--- config.mk ---
export PLATFORM = ihp-sg13g2
export DESIGN_NAME = id_ex_stage
export DESIGN_NICKNAME = d
export VERILOG_FILES = /design/src/rtl/id_ex_stage.sv
export SDC_FILE = /design/constraint.sdc
export NUM_CORES = 1
export LEC_CHECK = 0
export BUFFER_PORTS_ARGS = -buffer_cell sg13g2_buf_2
export CAP_MARGIN = 20
export CORE_ASPECT_RATIO = 0.5
export CORE_MARGIN = 20
export CORE_UTILIZATION = 45
export CTS_CLUSTER_SIZE = 8
export DETAILED_ROUTE_END_ITERATION = 8
export PLACE_DENSITY = 0.83
export RECOVER_POWER = 25
export SYNTH_ARGS = -nofsm -noshare
export SYNTH_HDL_FRONTEND = slang
export SYNTH_SLANG_ARGS = --single-unit
export TNS_END_PERCENT = 30
--- constraint.sdc ---
create_clock -name clk_i -period 2.8 [get_ports clk_i]
set_input_delay 0.42 -clock clk_i [delete_from_list [all_inputs] [get_ports clk_i]]
set_output_delay 0.42 -clock clk_i [all_outputs]
set_load 0.05 [all_outputs]
--- src/rtl/id_ex_stage.sv ---
// -----------------------------------------------------------------------------
// id_ex_stage
//   ID/EX pipeline register with EX-operand forwarding for the 5-stage RV32I
//   core. Holds the decoded instruction for one EX cycle, resolves operand
//   bypass from EX/MEM and MEM/WB, feeds the ALU directly, and flags load-use
//   hazards back to the hazard unit.
//
// Ports
//   clk_i, rst_ni             core clock, async active-low reset
//   stall_i, flush_i          hold contents / insert bubble (flush wins)
//   valid_i ... branch_i      decoded instruction fields from ID
//   exmem_*, memwb_*          forwarding sources from later stages
//   valid_o                   EX holds a real instruction
//   operand_a_o, operand_b_o  ALU operands after forwarding and source select
//   store_data_o              forwarded rs2 (stores, branch compare)
//   pc_o, rd_addr_o, alu_ctrl_o  registered fields
//   reg_write_o ... branch_o  registered controls, gated by valid
//   load_use_hazard_o         ID instruction depends on the load now in EX
// -----------------------------------------------------------------------------
module id_ex_stage #(
    parameter int DATA_WIDTH = 32,
    parameter int REG_ADDR_W = 5
) (
    input  logic                  clk_i,
    input  logic                  rst_ni,
    input  logic                  stall_i,
    input  logic                  flush_i,
    input  logic                  valid_i,
    input  logic [DATA_WIDTH-1:0] pc_i,
    input  logic [DATA_WIDTH-1:0] rs1_data_i,
    input  logic [DATA_WIDTH-1:0] rs2_data_i,
    input  logic [DATA_WIDTH-1:0] imm_i,
    input  logic [REG_ADDR_W-1:0] rs1_addr_i,
    input  logic [REG_ADDR_W-1:0] rs2_addr_i,
    input  logic [REG_ADDR_W-1:0] rd_addr_i,
    input  logic [3:0]            alu_ctrl_i,
    input  logic                  alu_src_a_pc_i,
    input  logic                  alu_src_b_imm_i,
    input  logic                  reg_write_i,
    input  logic                  mem_read_i,
    input  logic                  mem_write_i,
    input  logic                  branch_i,
    input  logic                  exmem_reg_write_i,
    input  logic [REG_ADDR_W-1:0] exmem_rd_i,
    input  logic [DATA_WIDTH-1:0] exmem_result_i,
    input  logic                  memwb_reg_write_i,
    input  logic [REG_ADDR_W-1:0] memwb_rd_i,
    input  logic [DATA_WIDTH-1:0] memwb_result_i,
    output logic                  valid_o,
    output logic [DATA_WIDTH-1:0] operand_a_o,
    output logic [DATA_WIDTH-1:0] operand_b_o,
    output logic [DATA_WIDTH-1:0] store_data_o,
    output logic [DATA_WIDTH-1:0] pc_o,
    output logic [REG_ADDR_W-1:0] rd_addr_o,
    output logic [3:0]            alu_ctrl_o,
    output logic                  reg_write_o,
    output logic                  mem_read_o,
    output logic                  mem_write_o,
    output logic                  branch_o,
    output logic                  load_use_hazard_o
);

    logic                  valid_q;
    logic [DATA_WIDTH-1:0] pc_q;
    logic [DATA_WIDTH-1:0] rs1_data_q;
    logic [DATA_WIDTH-1:0] rs2_data_q;
    logic [DATA_WIDTH-1:0] imm_q;
    logic [REG_ADDR_W-1:0] rs1_addr_q;
    logic [REG_ADDR_W-1:0] rs2_addr_q;
    logic [REG_ADDR_W-1:0] rd_q;
    logic [3:0]            alu_ctrl_q;
    logic                  src_a_pc_q;
    logic                  src_b_imm_q;
    logic                  reg_write_q;
    logic                  mem_read_q;
    logic                  mem_write_q;
    logic                  branch_q;

    logic [DATA_WIDTH-1:0] fwd_rs1;
    logic [DATA_WIDTH-1:0] fwd_rs2;

    // Flush only needs to kill valid and the side-effecting controls; the
    // datapath fields simply hold, since nothing downstream consumes them
    // while valid is low.
    always_ff @(posedge clk_i or negedge rst_ni) begin
        if (!rst_ni) begin
            valid_q     <= 1'b0;
            pc_q        <= '0;
            rs1_data_q  <= '0;
            rs2_data_q  <= '0;
            imm_q       <= '0;
            rs1_addr_q  <= '0;
            rs2_addr_q  <= '0;
            rd_q        <= '0;
            alu_ctrl_q  <= 4'b0000;
            src_a_pc_q  <= 1'b0;
            src_b_imm_q <= 1'b0;
            reg_write_q <= 1'b0;
            mem_read_q  <= 1'b0;
            mem_write_q <= 1'b0;
            branch_q    <= 1'b0;
        end else if (flush_i) begin
            valid_q     <= 1'b0;
            reg_write_q <= 1'b0;
            mem_read_q  <= 1'b0;
            mem_write_q <= 1'b0;
            branch_q    <= 1'b0;
        end else if (!stall_i) begin
            valid_q     <= valid_i;
            pc_q        <= pc_i;
            rs1_data_q  <= rs1_data_i;
            rs2_data_q  <= rs2_data_i;
            imm_q       <= imm_i;
            rs1_addr_q  <= rs1_addr_i;
            rs2_addr_q  <= rs2_addr_i;
            rd_q        <= rd_addr_i;
            alu_ctrl_q  <= alu_ctrl_i;
            src_a_pc_q  <= alu_src_a_pc_i;
            src_b_imm_q <= alu_src_b_imm_i;
            reg_write_q <= reg_write_i;
            mem_read_q  <= mem_read_i;
            mem_write_q <= mem_write_i;
            branch_q    <= branch_i;
        end
    end

    // EX/MEM is checked first because it holds the younger result. x0 never
    // forwards, so it always reads the (zero) register-file value.
    always_comb begin
        fwd_rs1 = rs1_data_q;
        if (exmem_reg_write_i && (exmem_rd_i == rs1_addr_q) && (rs1_addr_q != '0))
            fwd_rs1 = exmem_result_i;
        else if (memwb_reg_write_i && (memwb_rd_i == rs1_addr_q) && (rs1_addr_q != '0))
            fwd_rs1 = memwb_result_i;
    end

    always_comb begin
        fwd_rs2 = rs2_data_q;
        if (exmem_reg_write_i && (exmem_rd_i == rs2_addr_q) && (rs2_addr_q != '0))
            fwd_rs2 = exmem_result_i;
        else if (memwb_reg_write_i && (memwb_rd_i == rs2_addr_q) && (rs2_addr_q != '0))
            fwd_rs2 = memwb_result_i;
    end

    assign operand_a_o  = src_a_pc_q  ? pc_q  : fwd_rs1;
    assign operand_b_o  = src_b_imm_q ? imm_q : fwd_rs2;
    assign store_data_o = fwd_rs2;

    assign valid_o     = valid_q;
    assign pc_o        = pc_q;
    assign rd_addr_o   = rd_q;
    assign alu_ctrl_o  = alu_ctrl_q;
    assign reg_write_o = reg_write_q & valid_q;
    assign mem_read_o  = mem_read_q  & valid_q;
    assign mem_write_o = mem_write_q & valid_q;
    assign branch_o    = branch_q    & valid_q;

    // rs2 is compared even for I-type instructions; the occasional spurious
    // stall is cheaper than decoding the format here.
    assign load_use_hazard_o = valid_q & mem_read_q & (rd_q != '0) & valid_i
                             & ((rd_q == rs1_addr_i) | (rd_q == rs2_addr_i));

endmodule
# Word-level counts from Yosys, hierarchy flattened

Cells that the tools add are included.
Widths: inputs -> output; s select.

Register bits after elaboration: 154
Latch bits: 0
Memory bits (writable): 0
Memory bits (read-only): 0
Bits of input ports: 234
Output and inout port bits: 143
Word-level logic and storage cells: 60
Memories: 0

$add $sub $neg: 0
$mul: 0
Divide/modulo/power cells: 0
Order comparisons: 0
Equal/unequal tests: 7
Shifts and indexed selects: 0
Multiplexer cells: 16
Bitwise operators: 10
Reductions and logical operators: 12

Operator list:

| kind               | number |
|---|---|
| $mux 32            | 6 |
| $eq 5x5->1         | 6 |
| $reduce_bool 5->1  | 3 |
| $mux 1             | 10 |
| $logic_and 1x1->1  | 8 |
| $and 1x1->1        | 7 |
| $ne 2x1->1 const B | 1 |
| $not 1->1          | 2 |
| $reduce_and 2->1   | 1 |
| $or 1x1->1         | 1 |

# Logic depth before layout (Yosys ltp)

Gate-level depths: netlist (run 1).

Depth after elaboration: 6
Mapped depth: 7
Depth with buffers taken out: 5

# Worst setup path after synthesis (run 1)

Ideal clock, no wire load.

Kind: in2out
Start point: input memwb_rd_i[1]
End point: output operand_b_o[0]
Arrival: 1.565 ns
Required time: 2.380 ns
Setup slack: 0.815 ns
Cell stages on the path: 6
Buffers on the path: 1
Cells stage by stage: xor2_1 or2_1 nor4_2 buf_8 a221oi_1 o21ai_1

Cells in the longest elaborated chain, start to end: 6

Ends and longest elaborated chain:

| what                            | line | source |
|---|---|---|
| start, declared                 | 47   | `input logic [REG_ADDR_W-1:0] memwb_rd_i,` |
| $eq 5x5->1                      | 141  | `else if (memwb_reg_write_i && (memwb_rd_i == rs2_addr_q) && (rs2_addr_q != '0))` |
| $logic_and 1x1->1 (2 in series) | 141  |  |
| $mux 32                         | 141  |  |
| $mux 32                         | 139  | `if (exmem_reg_write_i && (exmem_rd_i == rs2_addr_q) && (rs2_addr_q != '0))` |
| $mux 32                         | 146  | `assign operand_b_o = src_b_imm_q ? imm_q : fwd_rs2;` |
| end, declared                   | 51   | `output logic [DATA_WIDTH-1:0] operand_b_o,` |

No other way between the ends.

# Worst setup path after layout (run 1)

Start point: register rs2_addr_q[0]
End point: output operand_b_o[15]

Cells in the longest elaborated chain, start to end: 6
Elaborated cells on any way between the ends: 10
Those cells by class: eq/ne: 2; mux: 3; reduce/logical: 5

Ends and longest elaborated chain:

| what                            | line | source |
|---|---|---|
| start, declared                 | 69   | `logic [REG_ADDR_W-1:0] rs2_addr_q;` |
| start signal, assigned          | 115  | `rs2_addr_q <= rs2_addr_i;` |
| $eq 5x5->1                      | 141  |  |
| $logic_and 1x1->1 (2 in series) | 141  |  |
| $mux 32                         | 141  |  |
| $mux 32 *                       | 139  |  |
| $mux 32 *                       | 146  |  |

Every way passes the cells marked *; elsewhere a longest branch is shown, timed or not.

==> impl_results.md, run 1 <==
- CTS Hold Bufs: 0
- Violated checks: fanout limit
- PostCTS Resize Cnt: 0
- Peak Freq: ~380 MHz
- CP endpoint: operand_b_o[15]
- Die X: between 300 and 400 um
- Final min period: approximately 2.6 ns
- Detail Route Metal4 WL: 4610 um
- Routed wl Metal3: 16400 um
- Status: complete, but fails checks
- Seq pwr share: between 40% and 50%
- Placeable Area: around 34000 sq um
- Largest net degree at the start of global routing: 17
- Port Buffers: 376
- Register bit count reported by yosys: about 150
- Clock sinks: 154
- Net Sw Power: 0.00215 W
- Antenna Cells: 0
- Largest cells by area after synthesis: dfrbpq_1 (48%), mux2_1 (17%), o21ai_1 (7.6%), a21oi_1 (4.0%), nand2_1 (3.5%)
- Fill count: 1700
- Wl on Metal2: around 29000 um
- Worst Setup SP: rs2_addr_q[0]$_DFFE_PN0P_
- DR WL/cell: roughly 36 um
- CP endpoint kind: primary output
- Setup slack, reg-to-reg: 1.68 ns
- Syn avg cell area: around 17 sq um
- DR vias/cell: about 6.6
- Arr. time, crit path: 2.20 ns
- Clock skew: 0 ns
- Synth warnings: 1
- Clock power share: a little under a third
- CTS tree: built
- Reg2reg path depth: 4
- Io pins: 377
- Setup CP Type: reg -> out
- Combinational share of power: approximately a quarter
- RR Startpoint: src_b_imm_q$_DFFE_PN0P_
- CP Data Required Time: 2.38 ns
- Most area-hungry cell type in the Yosys netlist: dfrbpq_1
- Starting DRT DRC Count: between 700 and 800
- Routed via count: 9241
- Routability Congestion: 0.568
- Total CTS buffers: between 40 and 50
- Grt ovf: 0
- Reg2Reg Capture Point: src_b_imm_q$_DFFE_PN0P_
- Least-Margin Pin Slew: 0.472 ns
- Clock Path Buffers: 3
- Synth cell types: 27
- Seq/Total Area, Yosys: about half
- Int Pwr: approximately 0.0057 W
- Die area: about 52000 sq um
- Starting density of the core: 46.2%
- Post-Syn Nets: 1141
- Final hold slack: around 0.22 ns
- CTS H-tree lvls: 5
- Crit start category: register
- Gr usage total: between 10% and 20%
- Power Dens Cells: between 300 and 400 nW/um^2
- Cells after Synth: 907
- Final Hold Violating Endpoints: 0
- Max_slew headroom: between 80% and 90%
- Synthesized cell area: 15700 sq um
- Leak pwr: just under 1000 nW
- Worst-Skew Late Latency: roughly 0.36 ns
- Layout cell share with drive strength beyond 1: between 30% and 40%
- Switch share: between 20 and 30%
- RSZ-0062 raised after global routing: no
- Detailed placement HPWL: a little over 40000 um
- First-pass GRT wire length: between 70000 and 80000 um
- Initial antenna violation count: 0
- Synth top area share: roughly half
- Crit share post-route: approximately 93%
- Max-Cap Viols: 0
- Row cnt: 34
- Tap cell count: 0
- DR pass1 iterations: 5
- Final wirelength: ~50000 um
- Register clock-pin slew on the reported worst setup and hold paths: 0.03 ns
- Worst vdd rail ir drop: between 6 and 7 mV
- Die height: 172 um
- Fin Setup TNS: 0 ns
- Worst min path class: in -> reg
- Root Buffer: buf_8
- Post-CTS Setup Bufs: 0
- Slew Limit Fails: 0
- Antenna Nets Post-Route: 0
- Number of global-route vias before repair: between 8000 and 9000
- P&R area growth vs syn: 33.3%
- Final nets: around 1600
- Crit-path max FO: 8
- Setup violations, final: 0
- Drc violations: 0
- Max-fanout violation count: 1
-- cell usage in the layout (no fill, tap or decap) --
master	count
buf_1	119
nor2b_1	1
nand4_1	2
nor2_1	1
o21ai_1	131
or2_1	3
nor3_1	34
dfrbpq_1	154
xnor2_1	13
a21oi_1	69
nor4_1	4
xor2_1	15
nand3_1	2
inv_1	107
buf_8	36
and2_1	7
buf_16	16
nand2_1	76
a221oi_1	35
nand2_2	2
nand2b_1	37
nor2_2	1
buf_2	377
mux2_1	145
nor4_2	3
mux2_2	1
or4_1	2
-- per-stage QoR --
stage | utilization, % | power [W] | area [sq um] | setup slack (ns) | std cells
detailed placement | 57.1 | 0.00532 | 19300 | 0.417 | 1338
global route | 61.6 | 0.00802 | 20900 | 0.0785 | 1393
floorplan | - | 0.00464 | 15700 | 0.815 | 907
global placement | 57.1 | 0.00528 | 19300 | 0.510 | 1338
finish | 61.6 | 0.00780 | 20900 | 0.184 | 1393
CTS | 61.7 | 0.00780 | 20900 | 0.246 | 1393
-- flip-flops by register name, summed over array words and instances (netlist names) --
register,count
rs1_data_q,32
rd_addr_o,5
branch_q,1
valid_o,1
imm_q,32
pc_o,32
alu_ctrl_o,4
rs1_addr_q,5
src_a_pc_q,1
rs2_addr_q,5
src_b_imm_q,1
mem_read_q,1
rs2_data_q,32
reg_write_q,1
mem_write_q,1
-- final cells by class --
class,count,area [sq um],area share (%)
sequential,154,7540,36.1
clock inverter,6,32.7,0.156
clock buffer,49,1500,7.20
timing repair buffer,499,4350,20.9
inverter,101,550,2.63
multi-input combinational,584,6890,33.0
-- cells in the mapped netlist --
cell / n
nor4_2: 3
mux2_2: 1
nor2_2: 1
nand2_2: 2
or4_1: 2
xnor2_1: 13
o21ai_1: 131
mux2_1: 145
buf_2: 19
dfrbpq_1: 154
and2_1: 7
or2_1: 3
a21oi_1: 69
nor3_1: 34
xor2_1: 15
buf_8: 7
nor2b_1: 1
nand4_1: 2
nor4_1: 4
nand3_1: 2
a221oi_1: 35
buf_4: 4
inv_1: 101
nand2b_1: 37
nand2_1: 76
buf_1: 38
nor2_1: 1
-- cells by family after synthesis --
group                     Yosys count  synth area share (%)
muxes                             146                  16.9
AOI/OAI and AO/OA                 235                  14.8
buffers and inverters             169                  7.80
DFF                               154                  48.2
xor gates and xnor gates           28                  2.60
and+or+nand+nor                   175                  9.66
-- metal layers --
layer,part of all wire [%],up-vias,track usage [%]
Metal2,58,4416,35.4
Metal1,-,4222,-
Metal5,0.064,-,0
Metal3,33,601,14.4
Metal4,9.3,2,0.791
-- critical path, cell delays in order, from the launching register on --
cell	delay, ns
dfrbpq_1	0.25
xor2_1	0.30
buf_1	0.24
buf_1	0.24
buf_1	0.24
nor3_1	0.08
a221oi_1	0.22
o21ai_1	0.12
buf_2	0.15
-- power groups by stage --
stage          Sequential, W  Clock, W  Combinational, W
6_report             0.00345   0.00247           0.00188
5_1_grt              0.00347   0.00257           0.00198
4_1_cts              0.00345   0.00248           0.00187
3_5_place_dp         0.00347         0           0.00186
3_3_place_gp         0.00346         0           0.00183
2_1_floorplan        0.00356         0           0.00109
-- worst min-delay path by stage --
stage | start | end | slack [ns] | cells past startpoint
5_1_grt | rs1_data_i[15] | rs1_data_q[15]$_DFFE_PN0P_ | 0.20 | 3
2_1_floorplan | branch_q$_DFFE_PN0P_ | branch_q$_DFFE_PN0P_ | 0.27 | 2
4_1_cts | rs1_data_i[2] | rs1_data_q[2]$_DFFE_PN0P_ | 0.20 | 3
3_3_place_gp | mem_write_q$_DFFE_PN0P_ | mem_write_q$_DFFE_PN0P_ | 0.28 | 2
3_5_place_dp | mem_write_q$_DFFE_PN0P_ | mem_write_q$_DFFE_PN0P_ | 0.29 | 2
6_report | flush_i | mem_write_q$_DFFE_PN0P_ | 0.22 | 2
(Power assumes the default switching activity.)
==> run 2: changes to the inputs <==
- CORE_UTILIZATION: 45 -> 35
- PLACE_DENSITY: 0.83 -> 0.69
==> run 2 against run 1 <==
The flow still finishes with violations (fanout limit). Register-to-register slack better by 0.20 ns. Utilization is 11 points lower. First-iteration DRC count is 8.1% higher. Critical path depth stayed put. Clock power is 40% higher. Clock-buffer cell count stayed put. Worst hold slack better by 0.068 ns. Critical endpoint is now operand_a_o[2]. Largest power group unchanged. Highest routed layer unchanged.
==> impl_results.md, run 2 (synthesis gave the netlist of run 1 again) <==
- Combinational share of power: about a fifth
- Number of global-route vias before repair: a little under 9000
- Layout cell share with drive strength beyond 1: approximately a third
- Worst Setup SP: rs1_addr_q[3]$_DFFE_PN0P_
- CP endpoint kind: primary output
- Placed insts: 1345
- Post-CTS Setup Bufs: 0
- Most frequent cells in the layout: buf_2 (381), dfrbpq_1 (154), mux2_1 (145)
- DR WL/cell: ~36 um
- Worst min path class: reg -> reg
- P&R area growth vs syn: 38.4%
- Leak pwr: approximately 1500 nW
- Setup violations, final: 0
- CTS Hold Bufs: 0
- Clock power share: approximately two fifths
- Final cell count without fillers: 1400
- CTS H-tree lvls: 5
- Detailed placement HPWL: around 42000 um
- Seq pwr share: 39.4%
- Drc violations: 0
- Grt ovf: 0
- Max_slew headroom: between 70% and 80%
- Switch share: roughly 26%
- CP Data Required Time: about 2.4 ns
- Reg2Reg Capture Point: src_b_imm_q$_DFFE_PN0P_
- Clock sinks: approximately 150
- Fin Setup TNS: 0 ns
- RSZ-0062 raised after global routing: no
- Port Buffers: around 380
- Power Dens Cells: 405 nW/um^2
- Tap cell count: 0
- Max-fanout violation count: 1
- Worst-Skew Late Latency: ~0.28 ns
- Clock skew: 0 ns
- Int Pwr: ~0.0065 W
- DR pass1 iterations: 5
- Routability Congestion: about 0.54
- RR Startpoint: src_b_imm_q$_DFFE_PN0P_
- Crit share post-route: between 80% and 90%
- Root Buffer: buf_16
- CP top delay family: simple AND/OR/NAND/NOR gates
- Fill count: roughly 2400
- Slew Limit Fails: 0
- Violated checks: fanout limit
- Row cnt: 38
- Register clock-pin slew on the reported worst setup and hold paths: roughly 0.020 ns
- Starting density of the core: 36.5%
- Antenna Nets Post-Route: 0
- Worst vdd rail ir drop: around 9.2 mV
- Initial antenna violation count: 0
- Clock Path Buffers: 3
- Arr. time, crit path: 2.06 ns
- Util after Layout: 50.5%
- CP Cell Sequence: nor4_1, nor2b_1, or4_1, buf_4, buf_1, mux2_1, a21oi_1, buf_2
- Setup slack, reg-to-reg: about 1.9 ns
- PostCTS Resize Cnt: 0
- Io pins: ~380
- Die height: about 190 um
- CTS tree: built
- Total CTS buffers: 49
- Gr usage total: 9.86%
- Slowest stage delay, CP: 0.30 ns
- Setup CP Type: reg -> out
- Final min period: approximately 2.5 ns
- Final wirelength: approximately 50000 um
- Antenna Cells: 0
- Slowest cell on the critical path: or4_1
- Stages on worst setup path: 8
- Crit start category: register
- CP endpoint: operand_a_o[2]
- Reg2reg path depth: 3
- Final Hold Violating Endpoints: 0
- Die area: around 64000 sq um
- Peak Freq: 403 MHz
- Least-Margin Pin Slew: between 0.6 and 0.7 ns
- Largest net degree at the start of global routing: 17
- CP Buf/Inv Count: 3
- Max-Cap Viols: 0
- Routed via count: roughly 9000
- Starting DRT DRC Count: about 780
- Crit-path max FO: 8
- Placeable Area: between 40000 and 50000 sq um
- Most common cell after layout, fill and taps aside: buf_2
- Final nets: around 1600
- Status: complete, but fails checks
- Net Sw Power: between 0.002 and 0.0025 W
- Die X: 339 um
- First-pass GRT wire length: approximately 70000 um
- DR vias/cell: around 6.3
## run 2: cell types whose count changed in the layout (fill, tap and decap cells not counted), sizes merged
cell	change
buf	+7
## run 2: layout make-up
class / count / area, sq um / share of cell area (%)
clock inverter: 6 / 32.7 / 0.151
clock buffer: 49 / 2220 / 10.3
inverter: 101 / 550 / 2.54
multi-input combinational: 584 / 6890 / 31.8
timing repair buffer: 506 / 4430 / 20.5
sequential: 154 / 7540 / 34.8
## run 2: how the worst min path moves through the flow
stage	startpoint	to	slack [ns]	cells after the start
final	branch_q$_DFFE_PN0P_	branch_q$_DFFE_PN0P_	0.29	2
after global routing	rs1_data_i[3]	rs1_data_q[3]$_DFFE_PN0P_	0.27	3
after CTS	rs1_data_i[3]	rs1_data_q[3]$_DFFE_PN0P_	0.27	3
after detailed placement	branch_q$_DFFE_PN0P_	branch_q$_DFFE_PN0P_	0.28	2
after global placement	branch_q$_DFFE_PN0P_	branch_q$_DFFE_PN0P_	0.28	2
after floorplan	branch_q$_DFFE_PN0P_	branch_q$_DFFE_PN0P_	0.27	2
## run 2: worst reg2reg max path, stage by stage (launching register included)
cell and delay (ns):
dfrbpq_1 0.26, inv_1 0.22, buf_1 0.20, o21ai_1 0.11
## run 2: routing by layer
layer	global-route usage, %	up-vias	wire length [um]
Metal3	12.2	453	16800
Metal2	28.9	4179	30600
Metal4	0.380	2	2870
Metal1	-	4231	-
Metal5	0	-	42
## run 2: per-stage QoR
stage | worst slack [ns] | power (W) | hold WS (ns) | cell area (sq um)
CTS | 0.314 | 0.00879 | 0.272 | 21700
global route | 0.165 | 0.00902 | 0.268 | 21700
finish | 0.318 | 0.00877 | 0.289 | 21700
detailed placement | 0.442 | 0.00533 | 0.285 | 19400
global placement | 0.469 | 0.00531 | 0.281 | 19400
floorplan | 0.815 | 0.00464 | 0.270 | 15700
## run 2: power by group through the flow
stage	Clock, W	Combinational [W]	Sequential (W)
after detailed placement	0	0.00186	0.00347
after global routing	0.00356	0.00198	0.00348
after CTS	0.00346	0.00187	0.00346
after floorplan	0	0.00109	0.00356
after global placement	0	0.00184	0.00346
final	0.00345	0.00187	0.00346
==> run 3: changes to the inputs <==
- PLACE_DENSITY: 0.69 -> not set
==> run 3 against run 2 <==
The flow still finishes with violations (fanout limit). Cell count down 0.29%. Register-to-register slack better by 0.27 ns. Clock skew did not move. Sequential share of layout area increased by 0.10 points. Clock power about the same. First-iteration DRC count fell by 8.7%. Flip-flop and latch count stayed put. Via count barely moved. Utilization fell by 0.15 points. Die area unchanged. Largest power group unchanged.
==> impl_results.md, run 3 (synthesis gave the netlist of run 1 again) <==
- Antenna Nets Post-Route: 0
- Clock Path Buffers: 3
- Dpl ws: between 0.4 and 0.5 ns
- Most Frequent Cell on Critical Path: buf_1
- Routability Congestion: approximately 0.54
- Starting DRT DRC Count: 710
- Slew Limit Fails: 0
- Die area: 64300 sq um
- Layout cell share with drive strength beyond 1: a little under a third
- P&R area growth vs syn: 38.0%
- Number of global-route vias before repair: around 8700
- Final wirelength: 50100 um
- CTS H-tree lvls: 5
- Violated checks: fanout limit
- Final nets: between 1500 and 2000
- Peak Freq: 407 MHz
- DR pass1 iterations: 5
- Final min period: about 2.5 ns
- Grt ovf: 0
- Post-CTS Setup Bufs: 0
- Detailed placement HPWL: 42100 um
- Worst vdd rail ir drop: approximately 8.8 mV
- Least-Margin Pin Slew: between 0.4 and 0.5 ns
- Most common cell after layout, fill and taps aside: buf_2
- Final Hold Violating Endpoints: 0
- Setup CP Type: reg -> out
- DR WL/cell: 35.9 um
- Routed via count: just under 9000
- Setup violations, final: 0
- RSZ-0062 raised after global routing: no
- Row cnt: 38
- PostCTS Resize Cnt: 0
- DP Area: between 15000 and 20000 sq um
- Clock skew: 0 ns
- Power Dens Cells: ~400 nW/um^2
- CTS tree: built
- Setup ws final: 0.346 ns
- Drc violations: 0
- Worst min path class: in -> reg
- Fin area: ~22000 sq um
- CP top delay family: buffers and inverters
- Gr usage total: roughly a tenth
- Initial antenna violation count: 0
- Placeable Area: about 43000 sq um
- DR vias/cell: roughly 6.4
- Tap cell count: 0
- Largest net degree at the start of global routing: 17
- Setup slack, reg-to-reg: between 2 and 2.5 ns
- Leak pwr: between 1500 and 2000 nW
- Crit-path max FO: 8
- Slowest cell on the critical path: xor2_1
- CTS Hold Bufs: 0
- Max-Cap Viols: 0
- Root Buffer: buf_16
- Crit start category: register
- Die X: around 340 um
- Io pins: ~380
- Register clock-pin slew on the reported worst setup and hold paths: 0.02 ns
- Slowest stage delay, CP: ~0.33 ns
- Most frequent cells in the layout: buf_2 (380), dfrbpq_1 (154), mux2_1 (145)
- Fin Setup TNS: 0 ns
- Port Buffers: around 380
- Fill count: roughly 2400
- Status: complete, but fails checks
- Max-fanout violation count: 1
- Total CTS buffers: 49
- Max_slew headroom: between 80 and 90%
- Die height: 190 um
- CP Buf/Inv Count: 4
- CP endpoint kind: primary output
- First-pass GRT wire length: slightly above 70000 um
- Register Area: around 7500 sq um
- Clock sinks: ~150
- Antenna Cells: 0
- Worst-Skew Late Latency: between 0.2 and 0.3 ns
- Area taken by multi-input logic gates: slightly below 7000 sq um
- CP Data Required Time: between 2 and 2.5 ns
- Crit share post-route: 87.6%
- Arr. time, crit path: 2.03 ns
- CP Cell Sequence: xor2_1, buf_1, buf_1, buf_1, nor3_1, a221oi_1, o21ai_1, buf_2
- Starting density of the core: between 30% and 40%
==> run 3: cell types whose count changed in the layout (fill, tap and decap cells not counted), sizes merged <==
| cell | change |
|---|---|
| buf | -4 |
==> run 3: worst paths after layout <==
path | startpoint | endpoint | cells after the start
worst max-delay path | rs2_addr_q[0]$_DFFE_PN0P_ | operand_b_o[19] | 8
worst min-delay path | rs1_data_i[13] | rs1_data_q[13]$_DFFE_PN0P_ | 3
worst max register to register | src_b_imm_q$_DFFE_PN0P_ | src_b_imm_q$_DFFE_PN0P_ | 3
worst min register to register | branch_q$_DFFE_PN0P_ | branch_q$_DFFE_PN0P_ | 2
max in group asynchronous | rst_ni | alu_ctrl_o[0]$_DFFE_PN0P_ | 5
min in group asynchronous | rst_ni | pc_o[0]$_DFFE_PN0P_ | 1
==> run 3: worst register-to-register path, stage by stage, from the launching register on <==
cell      delay (ns)
dfrbpq_1        0.17
inv_1           0.08
buf_1           0.19
o21ai_1         0.09
==> run 3: final cells by class <==
type,count,area share [%]
Clock buffer,49,10.3
Clock inverter,6,0.151
Inverter,101,2.54
Multi-Input combinational cell,584,31.9
Sequential cell,154,34.9
Timing Repair Buffer,502,20.2
==> run 3: power breakdown <==
part | internal [W] | switching (W) | total, W
clock | 0.00254 | 0.000907 | 0.00345
sequential | 0.00331 | 0.000136 | 0.00345
combinational | 0.000644 | 0.00123 | 0.00187
==> run 3: layer usage <==
| metal | GRT usage (%) | vias to the layer above | wire length, um |
|---|---|---|---|
| Metal5 | 0 | - | 20 |
| Metal4 | 0.487 | 6 | 2810 |
| Metal2 | 28.2 | 4237 | 30100 |
| Metal3 | 12.4 | 408 | 17200 |
| Metal1 | - | 4220 | - |
==> run 3: stage by stage <==
| stage | total power [W] | util (%) | hold WS, ns | instances |
|---|---|---|---|---|
| final | 0.00877 | 50.4 | 0.295 | 1396 |
| after global routing | 0.00902 | 50.4 | 0.274 | 1396 |
| after CTS | 0.00879 | 50.4 | 0.274 | 1396 |
| after detailed placement | 0.00533 | 45.2 | 0.293 | 1341 |
| after global placement | 0.00531 | 45.2 | 0.285 | 1341 |
| after floorplan | 0.00464 | - | 0.270 | 907 |
